### src/rtl/seq_mult_unit.sv
// seq_mult_unit: sequential shift-add multiplier with its own control FSM.
// Consumes one multiplier bit per clock and supports unsigned or
// two's-complement operands. Operands are reduced to magnitudes on start,
// and the sign is applied once at the end. Product is held in a register
// until the next Done pulse.
//
// Optional feature macro: SEQ_MULT_EARLY_EXIT_EN
//   When it is defined, CALC stops as soon as the remaining multiplier bits
//   are all zero. Results are unchanged; only latency shrinks.
//   When it is not defined, CALC always runs for exactly WIDTH cycles, and
//   no zero-detect logic exists.

module seq_mult_unit #(
  parameter int WIDTH = 8,
  parameter int CW    = $clog2(WIDTH)
) (
  input  logic                 Clk,
  input  logic                 reset_n,
  input  logic                 St,
  input  logic                 Sgn,
  input  logic [WIDTH-1:0]     A,
  input  logic [WIDTH-1:0]     B,
  output logic                 Idle,
  output logic                 Busy,
  output logic                 Done,
  output logic [2*WIDTH-1:0]   Product
);

  localparam int PW = 2 * WIDTH;

  typedef enum logic [1:0] {
    IDLE = 2'd0,
    CALC = 2'd1,
    SIGN = 2'd2,
    DONE = 2'd3
  } stateType;

  stateType         state;
  logic [PW-1:0]    mcand;
  logic [WIDTH-1:0] mplier;
  logic [PW-1:0]    acc;
  logic [CW-1:0]    cnt;
  logic             neg;
  logic             lastStep;

  // Unsigned magnitude of an operand. The most negative value maps to
  // 2^(WIDTH-1), which still fits in WIDTH unsigned bits, so nothing
  // saturates.
  function automatic logic [WIDTH-1:0] magOf(input logic [WIDTH-1:0] x,
                                             input logic             sgn);
    if (sgn && x[WIDTH-1])
      return (~x) + WIDTH'(1);
    else
      return x;
  endfunction

`ifdef SEQ_MULT_EARLY_EXIT_EN
  // Leave CALC after the last counted bit, or once no set multiplier bits remain after this shift.
  assign lastStep = (cnt == CW'(WIDTH - 1)) || (mplier[WIDTH-1:1] == '0);
`else
  // Leave CALC after exactly WIDTH bit steps.
  assign lastStep = (cnt == CW'(WIDTH - 1));
`endif

  // Status outputs are decoded directly from the state register.
  assign Idle = (state == IDLE);
  assign Busy = (state == CALC) || (state == SIGN);
  assign Done = (state == DONE);

  // Control FSM and datapath. On start, the operands are captured as
  // magnitudes. One shift-add step runs per CALC cycle. SIGN applies the
  // result sign into the held Product register.
  always_ff @(posedge Clk or negedge reset_n) begin
    if (!reset_n) begin
      state   <= IDLE;
      mcand   <= '0;
      mplier  <= '0;
      acc     <= '0;
      cnt     <= '0;
      neg     <= 1'b0;
      Product <= '0;
    end else begin
      case (state)
        IDLE: begin
          if (St) begin
            mcand  <= {{WIDTH{1'b0}}, magOf(A, Sgn)};
            mplier <= magOf(B, Sgn);
            neg    <= Sgn & (A[WIDTH-1] ^ B[WIDTH-1]);
            acc    <= '0;
            cnt    <= '0;
            state  <= CALC;
          end
        end
        CALC: begin
          if (mplier[0])
            acc <= acc + mcand;
          mcand  <= mcand << 1;
          mplier <= mplier >> 1;
          cnt    <= cnt + CW'(1);
          if (lastStep)
            state <= SIGN;
        end
        SIGN: begin
          Product <= neg ? ((~acc) + PW'(1)) : acc;
          state   <= DONE;
        end
        DONE: begin
          state <= IDLE;
        end
        default: begin
          state <= IDLE;
        end
      endcase
    end
  end

endmodule

### config.mk
export PLATFORM = ihp-sg13g2
export DESIGN_NAME = seq_mult_unit
export DESIGN_NICKNAME = d
export VERILOG_FILES = /design/src/rtl/seq_mult_unit.sv
export SDC_FILE = /design/constraint.sdc
export NUM_CORES = 1
export LEC_CHECK = 0
export BUFFER_PORTS_ARGS = -buffer_cell sg13g2_buf_2
export CAP_MARGIN = 20
export CELL_PAD_IN_SITES_DETAIL_PLACEMENT = 0
export CELL_PAD_IN_SITES_GLOBAL_PLACEMENT = 1
export CORE_MARGIN = 20
export CORE_UTILIZATION = 47
export CTS_CLUSTER_DIAMETER = 30
export DETAILED_ROUTE_END_ITERATION = 16
export PLACE_DENSITY = 0.91
export SLEW_MARGIN = 20
export SYNTH_ARGS = -nofsm -noshare
export SYNTH_HDL_FRONTEND = slang
export SYNTH_SLANG_ARGS = --single-unit
### constraint.sdc
create_clock -name Clk -period 2.1 [get_ports Clk]
set_input_delay 0.42 -clock Clk [delete_from_list [all_inputs] [get_ports Clk]]
set_output_delay 0.42 -clock Clk [all_outputs]
set_load 0.1 [all_outputs]
### ihp-sg13g2_excerpts/config.mk
# From ihp-sg13g2/config.mk (excerpt)
# A value set with ?= is a default, which the design's own settings replace.
export DONT_USE_CELLS += \
sg13g2_lgcp_1 \
sg13g2_sighold \
sg13g2_slgcp_1 \
sg13g2_dfrbp_2
export IO_PLACER_V ?= Metal2
export IO_PLACER_H ?= Metal3
export MIN_ROUTING_LAYER    ?= Metal2
export MAX_ROUTING_LAYER    ?= Metal5
### ihp-sg13g2_excerpts/tech.lef
# From ihp-sg13g2/lef/sg13g2_tech.lef (excerpt)
LAYER Metal2
  TYPE ROUTING ;
  DIRECTION VERTICAL ;
  PITCH 0.48 ;
  WIDTH 0.20 ;
END Metal2
LAYER Metal3
  TYPE ROUTING ;
  DIRECTION HORIZONTAL ;
  PITCH 0.42 ;
  WIDTH 0.20 ;
END Metal3
LAYER Metal4
  TYPE ROUTING ;
  DIRECTION VERTICAL ;
  PITCH 0.48 ;
  WIDTH 0.20 ;
END Metal4
LAYER Metal5
  TYPE ROUTING ;
  DIRECTION HORIZONTAL ;
  PITCH 0.42 ;
  WIDTH 0.20 ;
END Metal5
# From ihp-sg13g2/lef/sg13g2_stdcell.lef (excerpt)
SITE CoreSite
  CLASS CORE ;
  SIZE 0.48 BY 3.78 ;
END CoreSite
### ihp-sg13g2_excerpts/setRC.tcl
# From ihp-sg13g2/setRC.tcl (excerpt)
# kohm/um and pF/um, for estimates until the routed wires are extracted.
set_layer_rc -layer Metal2 -resistance 2.53519E-03 -capacitance 1.69121E-04
set_layer_rc -layer Metal3 -resistance 1.54329E-03 -capacitance 1.82832E-04
set_layer_rc -layer Metal4 -resistance 6.31424E-04 -capacitance 1.66454E-04
set_layer_rc -layer Metal5 -resistance 6.84051E-04 -capacitance 8.57431E-05
set_wire_rc -signal -resistance 2.07259E-03 -capacitance 1.73072E-04
set_wire_rc -clock -resistance 2.48603E-03 -capacitance 1.44812E-04
### ihp-sg13g2_excerpts/cells.lib
/* Parts of the Liberty data used for synthesis and timing (excerpt, values as in the source). It
   holds, for a selection of cell families, the type with the most instances after synthesis of run
   1. Some cells of the worst setup path after synthesis of run 1 are included. Some of that path's
   arcs have their delay table, with only the index points near the path's slews and loads. Other
   cells, attributes and tables are omitted. */
/* ihp-sg13g2/lib/sg13g2_stdcell_typ_1p20V_25C.lib */
library (sg13g2_stdcell_typ_1p20V_25C) {
  delay_model : table_lookup;
  capacitive_load_unit (1,pf);
  leakage_power_unit : "1pW";
  time_unit : "1ns";
  voltage_unit : "1V";
  nom_temperature : 25;
  nom_voltage : 1.2;
  operating_conditions (sg13g2_stdcell_typ_1p20V_25C) {
    process : 1;
    temperature : 25;
    voltage : 1.2;
  }
  lu_table_template (TIMING_DELAY_7x7ds1) {
    variable_1 : input_net_transition;
    variable_2 : total_output_net_capacitance;
  }
  cell (sg13g2_dfrbpq_1) {
    area : 48.9888;
    cell_leakage_power : 510.516;
    pin (Q) {
      direction : "output";
      function : "IQ";
      timing () {
        related_pin : "CLK";
        timing_sense : non_unate;
        timing_type : rising_edge;
        cell_rise (TIMING_DELAY_7x7ds1) {
          index_1 ("0.0186, 0.0966");
          index_2 ("0.001, 0.0234");
          values ( \
            "0.156312, 0.221556", \
            "0.193883, 0.259702" \
          );
        }
      }
    }
    pin (CLK) {
      direction : "input";
      capacitance : 0.00276968;
    }
    pin (D) {
      direction : "input";
      capacitance : 0.00141962;
    }
    pin (RESET_B) {
      direction : "input";
      capacitance : 0.00508666;
    }
    ff (IQ,IQN) {
      clear : "RESET_B'";
      clocked_on : "CLK";
      next_state : "D";
    }
  }
  cell (sg13g2_nand2_1) {
    area : 7.2576;
    cell_leakage_power : 81.2456;
    pin (Y) {
      direction : "output";
      function : "!(A*B)";
    }
    pin (A) {
      direction : "input";
      capacitance : 0.00288593;
    }
    pin (B) {
      direction : "input";
      capacitance : 0.00297812;
    }
  }
  cell (sg13g2_nand3_1) {
    area : 9.072;
    pin (Y) {
      direction : "output";
      function : "!(A*B*C)";
      timing () {
        related_pin : "C";
        timing_sense : negative_unate;
        timing_type : combinational;
        cell_rise (TIMING_DELAY_7x7ds1) {
          index_1 ("0.0186, 0.0966");
          index_2 ("0.001, 0.0234");
          values ( \
            "0.0313866, 0.0958941", \
            "0.0617536, 0.139592" \
          );
        }
      }
    }
    pin (A) {
      direction : "input";
      capacitance : 0.00287977;
    }
    pin (B) {
      direction : "input";
      capacitance : 0.00300949;
    }
    pin (C) {
      direction : "input";
      capacitance : 0.00297917;
    }
  }
  cell (sg13g2_nor4_1) {
    area : 10.8864;
    pin (Y) {
      direction : "output";
      function : "!(A+B+C+D)";
      timing () {
        related_pin : "B";
        timing_sense : negative_unate;
        timing_type : combinational;
        cell_fall (TIMING_DELAY_7x7ds1) {
          index_1 ("0.0966, 0.174");
          index_2 ("0.001, 0.0234, 0.039");
          values ( \
            "0.0628627, 0.130771, 0.167919", \
            "0.0823981, 0.167724, 0.210465" \
          );
        }
      }
    }
    pin (A) {
      direction : "input";
      capacitance : 0.00298675;
    }
    pin (B) {
      direction : "input";
      capacitance : 0.003003;
    }
    pin (C) {
      direction : "input";
      capacitance : 0.00297233;
    }
    pin (D) {
      direction : "input";
      capacitance : 0.00283259;
    }
  }
  cell (sg13g2_o21ai_1) {
    area : 9.072;
    cell_leakage_power : 126.64;
    pin (Y) {
      direction : "output";
      function : "!((A1+A2)*B1)";
    }
    pin (A1) {
      direction : "input";
      capacitance : 0.00337155;
    }
    pin (A2) {
      direction : "input";
      capacitance : 0.0033406;
    }
    pin (B1) {
      direction : "input";
      capacitance : 0.00320963;
    }
  }
  cell (sg13g2_or3_2) {
    area : 14.5152;
    pin (X) {
      direction : "output";
      function : "(A+B+C)";
      timing () {
        related_pin : "B";
        timing_sense : positive_unate;
        timing_type : combinational;
        cell_fall (TIMING_DELAY_7x7ds1) {
          index_1 ("0.0186, 0.0966");
          index_2 ("0.001, 0.0468, 0.078");
          values ( \
            "0.162252, 0.253196, 0.29382", \
            "0.19095, 0.282222, 0.323342" \
          );
        }
      }
    }
    pin (A) {
      direction : "input";
      capacitance : 0.00258569;
    }
    pin (B) {
      direction : "input";
      capacitance : 0.00252154;
    }
    pin (C) {
      direction : "input";
      capacitance : 0.00239671;
    }
  }
}
; ---- Word level (Yosys, flattened, before mapping)
; Index checks and enable logic that the tools add are counted.
[word_totals]
register_bits = 62
out_inout_bits = 19
[op_classes]
n_reduce_logical = 9
eq_ne = 7
n_mux = 15
n_bitwise = 5
add_sub_neg = 5
[ops]
columns = op, count
row1 = two-way mux 16 bit, 4
row2 = case mux 16 bit (2 select lines), 2
row3 = two-way mux 8 bit, 3
row4 = "adder 16 x 1 -> 16 bit, second input constant", 1
row5 = adder 16 bit, 1
row6 = "adder 8 x 1 -> 8 bit, second input constant", 2
row7 = NOT 16 bit, 1
row8 = NOT 8 bit, 2
row9 = case mux 8 bit (2 select lines), 1
row10 = case mux 2 bit (4 select lines), 1
row11 = "inequality test 2 bit, second input constant", 3
row12 = case mux 3 bit (2 select lines), 1
row13 = AND reduction 2 bit, 3
row14 = "== test 2 bit, second input constant", 2
row15 = two-way mux 2 bit, 2
row16 = "adder 3 x 1 -> 3 bit, second input constant", 1
row17 = "== test 3 bit, second input constant", 1
row18 = two-way mux 3 bit, 1
row19 = AND reduction 3 bit, 1
row20 = "== test 2 x 1 -> 1 bit, second input constant", 1
row21 = logical AND 1 bit, 2
row22 = zero test 2 bit, 1
row23 = nonzero test 2 bit, 1
row24 = bitwise AND 1 bit, 1
row25 = other kinds (2), 2

; ---- Longest topological paths before layout
; Gate-level depths: netlist of run 1.
[logic_depth]
word_depth = 5
depth_mapped = 13
ltp_nobuf = 11

; ---- Worst setup path before layout of run 1
; OpenSTA, ideal clock, no wires.
[synth_timing]
kind = flip-flop to flip-flop
from = register acc[1]
to = register acc[15]
path_stages_with_launch = 13
setup_ns = 0.121
synth_period_minus_slack_ns = 1.866
slack_ns = 0.234
t_arrival_ns = 1.745
t_required_ns = 1.979
path_cell_list = dfrbpq_1 -> buf_16 -> a22oi_1 -> or3_1 -> a221oi_1 -> a22oi_1 -> nand3_1 -> nand3_1 -> a221oi_1 -> nor4_1 -> or3_2 -> a21o_1 -> nand3_1
[synth_via]
elab_chain_cells = 3
[synth_rtl]
columns = item, line_no
row1 = start: declaration, 41  ; logic [PW-1:0] acc;
row2 = start signal: assignment, 96  ; acc <= acc + mcand;
row3 = adder 16 bit, 96
row4 = two-way mux 16 bit, 95  ; if (mplier[0])
row5 = case mux 16 bit (2 select lines), 83  ; case (state)
; Every way passes these cells. The select of a mux whose other input is x is not followed.
; A chain may end at the register's enable or synchronous reset.

; ---- Worst setup path after layout of run 1
[layout_timing]
from = register mcand[1]
to = register acc[15]
[layout_via]
elab_chain_cells = 3
[layout_rtl]
columns = item, line_no
row1 = start: declaration, 39  ; logic [PW-1:0] mcand;
row2 = start signal: assignment, 86  ; mcand <= {{WIDTH{1'b0}}, magOf(A, Sgn)};
row3 = start signal: assignment, 97  ; mcand <= mcand << 1;
row4 = adder 16 bit, 96
row5 = two-way mux 16 bit, 95
row6 = case mux 16 bit (2 select lines), 83
; Every way passes these cells. The select of a mux whose other input is x is not followed.

; ---- The excerpt's cells in the synthesized netlist of run 1
[synth_cells_by_type]
columns = lib_cell, count, total_area_um2
row1 = dfrbpq_1, 62, 3037.3
row2 = o21ai_1, 59, 535.2
row3 = nand2_1, 58, 420.9
row4 = nand3_1, 10, 90.7
row5 = nor4_1, 4, 43.5
row6 = or3_2, 2, 29.0
row7 = types not in the excerpt (25), 285, 2879.9
row8 = total, 480, 7036.7

; ---- Cell delays on the worst setup path before layout of run 1
; OpenSTA, ideal clock, no wires.
[synth_launch]
kind = flip-flop to flip-flop
launch_clk_at_ns = 0.0000
[synth_arcs]
columns = lib_cell, pins, edges, input_transition_ns, fanout, output_load_pF, arc_delay_ns, out_arrival_ns
row1 = dfrbpq_1, CLK -> Q, rise -> rise, 0.0000, 1, 0.0173, 0.1948, 0.1948
row2 = buf_16, A -> X, rise -> rise, 0.0798, 8, 0.0277, 0.0909, 0.2857
row3 = a22oi_1, A2 -> Y, rise -> fall, 0.0237, 3, 0.0088, 0.0838, 0.3695
row4 = or3_1, B -> X, fall -> fall, 0.0847, 2, 0.0055, 0.1671, 0.5366
row5 = a221oi_1, B2 -> Y, fall -> rise, 0.0419, 3, 0.0113, 0.2078, 0.7444
row6 = a22oi_1, B2 -> Y, rise -> fall, 0.2088, 5, 0.0142, 0.1614, 0.9058
row7 = nand3_1, B -> Y, fall -> rise, 0.1371, 1, 0.0031, 0.0734, 0.9792
row8 = nand3_1, B -> Y, rise -> fall, 0.0528, 4, 0.0120, 0.1331, 1.1123
row9 = a221oi_1, A2 -> Y, fall -> rise, 0.1247, 2, 0.0060, 0.2015, 1.3138
row10 = nor4_1, B -> Y, rise -> fall, 0.1465, 2, 0.0058, 0.0923, 1.4061
row11 = or3_2, B -> X, fall -> fall, 0.0598, 2, 0.0056, 0.1866, 1.5927
row12 = a21o_1, A2 -> X, fall -> fall, 0.0451, 1, 0.0029, 0.1165, 1.7092
row13 = nand3_1, C -> Y, fall -> rise, 0.0273, 1, 0.0014, 0.0360, 1.7452
[synth_path_end]
t_arrival_ns = 1.7452
t_required_ns = 1.9790
slack_ns = 0.2338

==> results.py, run 1 <==
metrics = {
    "power": {
        "clockPowerShare_pct": 15.8,
        "pwr_density_cell_nw_per_um2": 732,
        "switching_share_pct": 36.4,
        "p_switching_w": 0.00204,
        "p_leak_nw": 451,
        "combPwrFrac_pct": 38.4,
        "peak_vdd_ir_mv": 8.85,
        "internal-power_w": 0.00357,
        "power_frac_seq_pct": 45.8,
        "fin_total_pwr_w": 0.00561,
    },
    "place": {
        "gpl.final_weighted_congestion": 0.516,
        "io_buffers": 38,
        "pre_cts_slack_ps": 83.6,
        "dp.final_hpwl_mm": 9.42,
        "placed_cells_incl_taps": 518,
    },
    "critical_path": {
        "worstPathRequired_ps": 2310,
        "worstPathMaxFanout": 5,
        "critical_path_class": "register to register",
        "cp-end-kind": "register",
        "critPathMaxStageDelay_ps": 260,
        "critical_path.top_delay_family": "compound AO/OA/AOI/OAI gates",
        "cp_slowest_cell": "sg13g2_a221oi_1",
        "critPathArrivalTime_ps": 2200,
        "startpoint": "mcand[1]",
        "worst_setup_path_start_kind": "register",
        "r2r-start": "mcand[1]",
        "critical_path.most_common_cell": "sg13g2_nand3_1",
        "critical_path.n_buffers_inverters": 1,
        "critical_path.cell_chain": "a22oi_1 > or3_1 > a221oi_1 > a22oi_1 > buf_4 > nand3_1 > nand3_1 > a221oi_1 > nor4_2 > or3_2 > a21o_1 > nand3_1",
    },
    "yosys": {
        "yosysWarnings": 1,
        "yosys.cell_types.count": 31,
        "synthesis.area_um2": 7040,
        "synth_nets": 500,
        "cell_count_after_synthesis": 480,
        "most_common_flop_cell_mapped_by_yosys": "sg13g2_dfrbpq_1",
        "synth-seq-area-share_pct": 43.2,
        "synth-seq-cells": 62,
        "syn-mean-instance-area_um2": 14.7,
    },
    "global_routing": {
        "grt_max_degree": 17,
        "wire_length_of_the_first_global_routing_pass_mm": 18.7,
        "grt-ovfl-total": 0,
        "grt_pass1_vias": 3149,
        "antenna_found_initial": 0,
        "track_usage_pct": 6.13,
    },
    "route": {
        "drt-pass1-iter-count": 4,
        "vias_after_detailed_routing": 3312,
        "drc": 0,
        "via_per_inst": 6.12,
        "drt-wirelength-per-cell_um": 21.9,
        "wirelength_mm": 11.9,
        "drtIter0Drc": 190,
        "drtAntennaViolNets": 0,
    },
    "die": {
        "start_util_pct": 49.3,
        "chipHeight_um": 162,
        "floorplan.die.width_um": 162,
        "well_tap_cell_count": 0,
        "core_area_um2": 14300,
        "ios": 39,
        "die-area_um2": 26400,
        "rows": 31,
    },
    "layout": {
        "design.final.nets": 561,
        "post_layout_nonfiller_instances": 541,
        "diodes": 0,
        "area_growth_pct": 9.00,
        "fraction_of_final_layout_cells_sized_beyond_drive_strength_1_pct": 11.6,
    },
    "hold_path": {
        "holdCritPathClass": "register to register",
        "min-delay-start": "Product[7]",
    },
    "clock_network": {
        "clock_path_buffers": 2,
        "ctsHtreeMaxLevel": 4,
        "tritoncts_num_sinks": 62,
        "tritoncts_clock_tree": "built",
        "cts.root.buffer_cell": "sg13g2_buf_4",
        "cts-hold-fix-buffers": 0,
        "worstSkewPairLatency_ps": 330,
        "tritoncts.num_buffers": 17,
        "clk_transition_reported_paths_ps": 30,
    },
    "run": {
        "drv_cap": 0,
    },
    "sta": {
        "fin_skew_ps": 6.71,
        "hold_viol": 0,
        "tightestPinTransition_ps": 282,
        "post-route-min-period_ps": 1990,
        "timing.hold.ws_ps": 278,
        "report.final.setup_viol": 0,
        "timing.final.crit_share_pct": 94.8,
        "achievable-frequency_ghz": 0.503,
        "drv_slew": 0,
        "pins_over_their_fanout_limit": 1,
        "finalWorstSetupSlack_ps": 110,
        "slew-limit-headroom_pct": 88.8,
    },
    "run_status": {
        "status": "finished with violations",
        "violated_checks": "max-fanout violations",
    },
}
-- power by group through the flow --
stage	clock (W)	combinational (W)	sequential [W]
final	0.000888	0.00216	0.00257
after detailed placement	0	0.00213	0.00259
after CTS	0.000906	0.00214	0.00257
after floorplan	0	0.00142	0.00294
after global routing	0.000952	0.00235	0.00262
after global placement	0	0.00208	0.00257
-- cells in the final DEF (no fill, tap or decap) --
cell             synthesis  final
sg13g2_nor3_2            0      1
sg13g2_nand3b_1          2      2
sg13g2_nor4_1            4      3
sg13g2_nand2b_1          8      8
sg13g2_nand4_1           2      2
sg13g2_mux2_1            2      2
sg13g2_buf_8             7     16
sg13g2_or3_2             2      2
sg13g2_buf_1            27     41
sg13g2_and3_1            1      1
sg13g2_a21o_1            8      8
sg13g2_nor2b_1           7      7
sg13g2_nand2_1          58     58
sg13g2_o21ai_1          59     59
sg13g2_or2_2             2      2
sg13g2_a221oi_1          5      5
sg13g2_xor2_1           14     14
sg13g2_and2_1           12     12
sg13g2_nor2_1           40     40
sg13g2_nand3_1          10     10
sg13g2_or2_1             1      1
sg13g2_dfrbpq_1         62     62
sg13g2_or4_2             1      1
sg13g2_nor4_2            0      1
sg13g2_xnor2_1          29     29
sg13g2_or3_1             4      4
sg13g2_a21oi_1          20     20
sg13g2_nor3_1           13     12
sg13g2_a22oi_1          36     36
sg13g2_inv_1            40     42
sg13g2_buf_4             2      2
sg13g2_buf_2             1     38
-- sequential cells by signal, summed over array words and instances (netlist names) --
register  count
state         2
acc          16
neg           1
mplier        8
Product      16
mcand        16
cnt           3
-- per-layer routing --
layer	vias up	wire length, µm	global-route usage [%]
Metal1	1781	-	-
Metal2	1461	6110	14.8
Metal3	68	5410	10.2
Metal4	2	330	0
Metal5	-	6	0
-- cell usage after synthesis (4+ instances only) --
master           instances  area, µm²
sg13g2_nor2_1           40        290
sg13g2_nand2b_1          8       72.6
sg13g2_buf_1            27        196
sg13g2_a21o_1            8        102
sg13g2_a221oi_1          5       72.6
sg13g2_inv_1            40        218
sg13g2_o21ai_1          59        535
sg13g2_dfrbpq_1         62       3040
sg13g2_nor2b_1           7       63.5
sg13g2_xor2_1           14        203
sg13g2_and2_1           12        109
sg13g2_nor4_1            4       43.5
sg13g2_a21oi_1          20        181
sg13g2_nand2_1          58        421
sg13g2_nand3_1          10       90.7
sg13g2_nor3_1           13        118
sg13g2_xnor2_1          29        421
sg13g2_or3_1             4       50.8
sg13g2_a22oi_1          36        391
sg13g2_buf_8             7        165
-- what timing repair did --
item | CTS | global route
resized for setup | 0 | 2
setup buffers | 0 | 4
endpoints found under the setup margin | 0 | 3
-- per-stage QoR --
stage	instance area, µm²	TNS [ps]	util [%]
6_report	7670	0	53.7
5_1_grt	7670	-26.4	53.7
4_1_cts	7620	0	53.3
3_5_place_dp	7210	0	50.5
3_3_place_gp	7210	0	50.5
2_1_floorplan	7040	0	-
-- cell type report --
cell class                      count  area [µm²]
Multi-Input combinational cell    340        3360
Sequential cell                    62        3040
Clock buffer                       17         392
Fill cell                         821        6620
Inverter                           40         218
Clock inverter                      2        10.9
Timing Repair Buffer               80         657
-- worst min-delay path, delay by kind of cell (launching register included) --
family | cells | cell delay [ps]
DFF | 1 | 170
AOI/OAI and AO/OA | 1 | 40
and+or+nand+nor | 1 | 30
-- cells by family after synthesis --
logic type / after synthesis / share of synthesized area (%)
AOI/OAI and AO/OA: 128 / 18.2
xor gates and xnor gates: 43 / 8.87
buffers and inverters: 78 / 9.41
DFF: 62 / 43.2
muxes: 2 / 0.516
and+or+nand+nor: 167 / 19.8
-- final timing paths --
kind,endpoint,slack (ps),depth (start not counted)
min reg2reg,Product[7],280,2
min in group asynchronous,acc[12],360,1
max,acc[15],110,12
min,Product[7],280,2
max in group asynchronous,acc[5],1230,3
max reg2reg,acc[15],110,12
No activity file was read; power rests on OpenSTA's default activity.
==> run 2: changes to the inputs <==
--- a/config.mk
+++ b/config.mk
@@ -5,14 +5,14 @@
 export SDC_FILE = /design/constraint.sdc
 export NUM_CORES = 1
 export LEC_CHECK = 0
-export BUFFER_PORTS_ARGS = -buffer_cell sg13g2_buf_2
 export CAP_MARGIN = 20
 export CELL_PAD_IN_SITES_DETAIL_PLACEMENT = 0
 export CELL_PAD_IN_SITES_GLOBAL_PLACEMENT = 1
 export CORE_MARGIN = 20
-export CORE_UTILIZATION = 47
+export CORE_UTILIZATION = 50
 export CTS_CLUSTER_DIAMETER = 30
 export DETAILED_ROUTE_END_ITERATION = 16
+export DONT_BUFFER_PORTS = 1
 export PLACE_DENSITY = 0.91
 export SLEW_MARGIN = 20
 export SYNTH_ARGS = -nofsm -noshare
==> run 2 against run 1 <==
The run still ends with max-fanout violations unresolved. Critical path type unchanged. Clock skew hardly changed. Critical endpoint unchanged. Routed wire length is 4.1% lower. Die area is 4.5% lower. Sequential power is 20% higher. Via count is 6.1% lower. First-iteration DRC count is 7.4% lower.
==> results.py, run 2 (synthesis gave the netlist of run 1 again) <==
metrics = {
    "sta": {
        "pins_over_their_fanout_limit": 1,
        "tightestPinTransition_ps": 445,
        "achievable-frequency_ghz": 0.516,
        "report.final.setup_viol": 0,
        "fin_skew_ps": 6.23,
        "timing.final.crit_share_pct": 92.3,
        "timing.hold.ws_ps": 200,
        "setup-tns-final_ps": 0,
        "post-route-min-period_ps": 1940,
        "hold_viol": 0,
        "unrepaired_setup_endpoints_after_global_routing": "yes",
        "slew-limit-headroom_pct": 82.2,
        "drv_slew": 0,
        "finalWorstSetupSlack_ps": 163,
    },
    "route": {
        "drtAntennaViolNets": 0,
        "via_per_inst": 6.31,
        "drtIter0Drc": 176,
        "vias_after_detailed_routing": 3111,
        "route.metal4.wl_um": 340,
        "drc": 0,
        "drt-pass1-iter-count": 4,
        "wire_length_on_metal3_mm": 5.26,
        "wl_metal2_mm": 5.77,
        "wirelength_mm": 11.4,
        "route.top_layer_used": "Metal4",
        "drt-wirelength-per-cell_um": 23.1,
    },
    "layout": {
        "nFillCells": 753,
        "fraction_of_final_layout_cells_sized_beyond_drive_strength_1_pct": 5.48,
        "post_layout_nonfiller_instances": 493,
        "design.final.nets": 513,
        "mostFrequentLayoutCells": "59 x sg13g2_dfrbpq_1, 59 x sg13g2_o21ai_1, 58 x sg13g2_nand2_1",
        "area_growth_pct": 3.04,
        "reg_top3": "Product x16, acc x16, mcand x16",
        "diodes": 0,
    },
    "run_status": {
        "violated_checks": "max-fanout violations",
        "status": "finished with violations",
    },
    "critical_path": {
        "worstPathMaxFanout": 5,
        "critical_path.most_common_cell": "sg13g2_nand3_1",
        "worstPathRequired_ps": 2310,
        "worst_setup_path_start_kind": "register",
        "critical_path.n_buffers_inverters": 0,
        "critical_path.top_delay_family": "compound AO/OA/AOI/OAI gates",
        "cp-end-kind": "register",
        "critical_path.cell_chain": "a22oi_1 > or3_1 > a221oi_1 > a22oi_1 > nand3_1 > nand3_1 > a221oi_1 > nor4_2 > or3_2 > a21o_1 > nand3_1",
        "startpoint": "acc[1]",
        "critPathMaxStageDelay_ps": 240,
        "critical_path_class": "register to register",
        "r2r-start": "acc[1]",
        "cp_slowest_cell": "sg13g2_a221oi_1",
        "critPathArrivalTime_ps": 2150,
    },
    "global_routing": {
        "wire_length_of_the_first_global_routing_pass_mm": 18.8,
        "grt-ovfl-total": 0,
        "grt_max_degree": 63,
        "antenna_found_initial": 0,
        "grt_pass1_vias": 3027,
        "track_usage_pct": 6.37,
    },
    "power": {
        "power_frac_seq_pct": 56.5,
        "internal-power_w": 0.00347,
        "clockPowerShare_pct": 16.4,
        "peak_vdd_ir_mv": 8.90,
        "pwr_density_cell_nw_per_um2": 754,
        "switching_share_pct": 36.5,
        "combPwrFrac_pct": 27.1,
        "p_leak_nw": 418,
        "p_switching_w": 0.00200,
    },
    "clock_network": {
        "ctsHtreeMaxLevel": 4,
        "clock_path_buffers": 2,
        "worstSkewPairLatency_ps": 330,
        "tritoncts_num_sinks": 62,
        "tritoncts_clock_tree": "built",
        "cts.root.buffer_cell": "sg13g2_buf_4",
        "clk_transition_reported_paths_ps": 30,
        "tritoncts.num_buffers": 17,
    },
    "die": {
        "well_tap_cell_count": 0,
        "floorplan.die.width_um": 159,
        "core_area_um2": 13400,
        "start_util_pct": 52.6,
        "ios": 39,
        "chipHeight_um": 159,
        "die-area_um2": 25200,
        "rows": 30,
    },
    "place": {
        "pre_cts_slack_ps": 138,
        "placed_cells_incl_taps": 472,
        "gpl.final_weighted_congestion": 0.534,
        "dp.final_hpwl_mm": 8.63,
        "io_buffers": 0,
    },
    "run": {
        "drv_cap": 0,
    },
    "hold_path": {
        "holdCritPathClass": "input port to asynchronous set/reset pin",
    },
}
==> run 2: final cells by class <==
type	instances	area [µm²]	area share, %
timing repair buffer	32	232	3.20
inverter	40	218	3.00
sequential	62	3040	42.0
clock inverter	2	10.9	0.150
clock buffer	17	392	5.40
multi-input combinational	340	3360	46.3
==> run 2: layer usage <==
layer	up-vias	GRT usage, %
Metal1	1683	-
Metal2	1364	15.6
Metal3	64	10.4
Metal4	0	0
Metal5	-	0
==> run 2: power by group through the flow <==
stage | clock [W] | sequential, W | combinational, W
after floorplan | 0 | 0.00294 | 0.00142
after global placement | 0 | 0.00309 | 0.00142
after detailed placement | 0 | 0.00312 | 0.00147
after CTS | 0.000920 | 0.00310 | 0.00147
after global routing | 0.000969 | 0.00315 | 0.00168
final | 0.000899 | 0.00309 | 0.00148
==> run 2: worst paths after layout <==
kind | end | slack [ps] | depth (start not counted)
max in group asynchronous | Product[0] | 1870 | 0
hold / removal | cnt[2] | 200 | 0
hold reg to reg | mplier[4] | 290 | 2
min in group Clk | mcand[0] | 210 | 2
setup reg to reg | acc[15] | 160 | 11
setup / recovery | acc[15] | 160 | 11
==> run 2: timing repair <==
item / 4_1_cts / 5_1_grt
resized for setup: 0 / 5
setup buffers: 0 / 2
hold buffers: 0 / 0
setup endpoints to repair: 0 / 3
==> run 2: through the flow <==
step	instance area (µm²)	power (W)	utilization, %
global placement	6810	0.00451	50.9
finish	7250	0.00547	54.2
floorplan	7040	0.00437	-
detailed placement	6810	0.00458	50.9
CTS	7210	0.00550	53.9
global route	7250	0.00580	54.2
==> run 2: worst register-to-register path, delay by kind of cell (launching register included) <==
family / cells / stage delay, ps
AO/OA/AOI/OAI: 5 / 850
flip-flops: 1 / 210
AND/OR/NAND/NOR: 6 / 760
==> run 3: changes to the inputs <==
--- a/config.mk
+++ b/config.mk
@@ -9,11 +9,11 @@
 export CELL_PAD_IN_SITES_DETAIL_PLACEMENT = 0
 export CELL_PAD_IN_SITES_GLOBAL_PLACEMENT = 1
 export CORE_MARGIN = 20
-export CORE_UTILIZATION = 50
+export CORE_UTILIZATION = 35
 export CTS_CLUSTER_DIAMETER = 30
 export DETAILED_ROUTE_END_ITERATION = 16
 export DONT_BUFFER_PORTS = 1
-export PLACE_DENSITY = 0.91
+export PLACE_DENSITY = 0.69
 export SLEW_MARGIN = 20
 export SYNTH_ARGS = -nofsm -noshare
 export SYNTH_HDL_FRONTEND = slang
==> run 3 against run 2 <==
The run still ends with max-fanout violations unresolved. Core utilization down 15 points. First-iteration DRC count down 14%. Clock-buffer cell count unchanged. Non-clock buffer count up 4. Combinational power about the same. Sequential share of layout area down 2.1 points. Register-to-register slack worse by 20 ps. Global-route usage down 1.3 points. Worst setup slack worse by 22 ps. Clock power up 75%. Critical path depth up 1. Hold slack better by 42 ps.
==> results.py, run 3 (synthesis gave the netlist of run 1 again) <==
metrics = {
    "run_status": {
        "status": "finished with violations",
        "violated_checks": "max-fanout violations",
    },
    "route": {
        "vias_after_detailed_routing": 3122,
        "drt-wirelength-per-cell_um": 24.1,
        "wirelength_mm": 12.0,
        "drtIter0Drc": 151,
        "drt-pass1-iter-count": 4,
        "wl_metal2_mm": 5.85,
        "route.metal4.wl_um": 258,
        "drc": 0,
        "drtAntennaViolNets": 0,
        "via_per_inst": 6.28,
        "wire_length_on_metal3_mm": 5.89,
    },
    "sta": {
        "fin_skew_ps": 8.10,
        "report.final.setup_viol": 0,
        "drv_slew": 0,
        "tightestPinTransition_ps": 444,
        "setup-tns-final_ps": 0,
        "unrepaired_setup_endpoints_after_global_routing": "yes",
        "hold_viol": 0,
        "achievable-frequency_ghz": 0.510,
        "timing.final.crit_share_pct": 93.3,
        "post-route-min-period_ps": 1960,
        "pins_over_their_fanout_limit": 1,
        "slew-limit-headroom_pct": 82.3,
    },
    "clock_network": {
        "cts.root.buffer_cell": "sg13g2_buf_8",
        "tritoncts.num_buffers": 17,
        "tritoncts_clock_tree": "built",
        "tritoncts_num_sinks": 62,
        "worstSkewPairLatency_ps": 290,
        "clk_transition_reported_paths_ps": 30,
        "clock_path_buffers": 2,
        "ctsHtreeMaxLevel": 4,
    },
    "die": {
        "well_tap_cell_count": 0,
        "floorplan.die.width_um": 182,
        "chipHeight_um": 182,
        "core_area_um2": 19300,
        "die-area_um2": 33100,
        "start_util_pct": 36.5,
        "rows": 36,
        "ios": 39,
    },
    "layout": {
        "nFillCells": 1194,
        "diodes": 0,
        "design.final.nets": 517,
        "multi_input_area_um2": 3350,
        "mostFrequentLayoutCells": "62 x sg13g2_dfrbpq_1, 59 x sg13g2_o21ai_1, 58 x sg13g2_nand2_1",
        "reg_top3": "Product x16, acc x16, mcand x16",
        "sequential_cell_area_um2": 3040,
        "area_growth_pct": 8.33,
        "most_frequent_standard_cell_in_the_layout_excluding_fill_and_tap_cells": "sg13g2_dfrbpq_1",
        "fraction_of_final_layout_cells_sized_beyond_drive_strength_1_pct": 4.83,
    },
    "run": {
        "drv_cap": 0,
    },
    "place": {
        "gpl.final_weighted_congestion": 0.502,
        "io_buffers": 0,
        "dp.final_hpwl_mm": 9.13,
    },
    "critical_path": {
        "cp-end-kind": "register",
        "critPathArrivalTime_ps": 2130,
        "worstPathRequired_ps": 2270,
        "worst_setup_path_start_kind": "register",
        "startpoint": "acc[2]",
        "worstPathMaxFanout": 8,
        "r2r-start": "acc[2]",
        "critical_path_class": "register to register",
    },
    "power": {
        "peak_vdd_ir_mv": 9.60,
        "pwr_density_cell_nw_per_um2": 808,
        "p_leak_nw": 774,
        "fin_total_pwr_w": 0.00616,
    },
    "global_routing": {
        "grt-ovfl-total": 0,
        "grt_pass1_vias": 3120,
        "track_usage_pct": 5.03,
        "antenna_found_initial": 0,
        "grt_max_degree": 63,
        "wire_length_of_the_first_global_routing_pass_mm": 19.3,
    },
    "hold_path": {
        "holdCritPathClass": "input port to asynchronous set/reset pin",
    },
}
run 3: changes by cell type in the layout (fill, tap and decap cells not counted), sizes merged:
cell and delta:
buf +4
run 3: final cells by class:
type	instances	share of cell area [%]
clock inverters	2	0.143
flip-flops and latches	62	39.8
inverters	40	2.86
repair buffers	36	3.45
clock buffers	17	9.83
multi-input cells	340	43.9
run 3: path summary, 6_finish.rpt:
check	end	depth (start not counted)	slack, ps
setup / recovery	acc[15]	12	140
hold / removal	mplier[7]	0	240
setup reg to reg	acc[15]	12	140
hold reg to reg	mplier[3]	2	280
max in group asynchronous	acc[1]	0	1820
min in group Clk	mcand[0]	2	250
run 3: power by group:
part	switching [W]	internal, W
clock	0.000431	0.00114
combinational	0.000885	0.000621
sequential	0.000804	0.00228
total	0.00212	0.00404
run 3: repair_timing:
action,CTS,global route
setup buffers,0,2
endpoints found under the setup margin,0,5
resized for setup,0,1
hold buffers,0,0
run 3: per-stage QoR:
| step | instance area (µm²) | hold slack, ps | utilization, % | instances | worst slack, ps |
|---|---|---|---|---|---|
| 3_3_place_gp | 6840 | 272 | 35.5 | 476 | 109 |
| 2_1_floorplan | 7040 | 263 | - | 480 | 234 |
| 5_1_grt | 7620 | 242 | 39.6 | 497 | -27.6 |
| 3_5_place_dp | 6840 | 277 | 35.5 | 476 | 44.7 |
| 4_1_cts | 7600 | 244 | 39.4 | 495 | 46.7 |
| 6_report | 7620 | 242 | 39.6 | 497 | 141 |
run 3: layer usage:
metal | global-route usage [%] | vias to the layer above | part of all wire [%]
Metal2 | 11.6 | 1383 | 49
Metal3 | 8.79 | 49 | 49
Metal5 | 0 | - | 0
Metal1 | - | 1690 | -
Metal4 | 0 | 0 | 2.2
run 3: critical path, stage by stage, from the launching register on:
cell and delay, ps:
sg13g2_dfrbpq_1 270, sg13g2_nor2_1 80, sg13g2_or3_1 170, sg13g2_a221oi_1 140
sg13g2_buf_2 120, sg13g2_a22oi_1 130, sg13g2_nand3_1 80, sg13g2_nand3_1 160
sg13g2_a221oi_1 230, sg13g2_nor4_1 110, sg13g2_or3_2 190, sg13g2_a21o_1 120
sg13g2_nand3_1 40
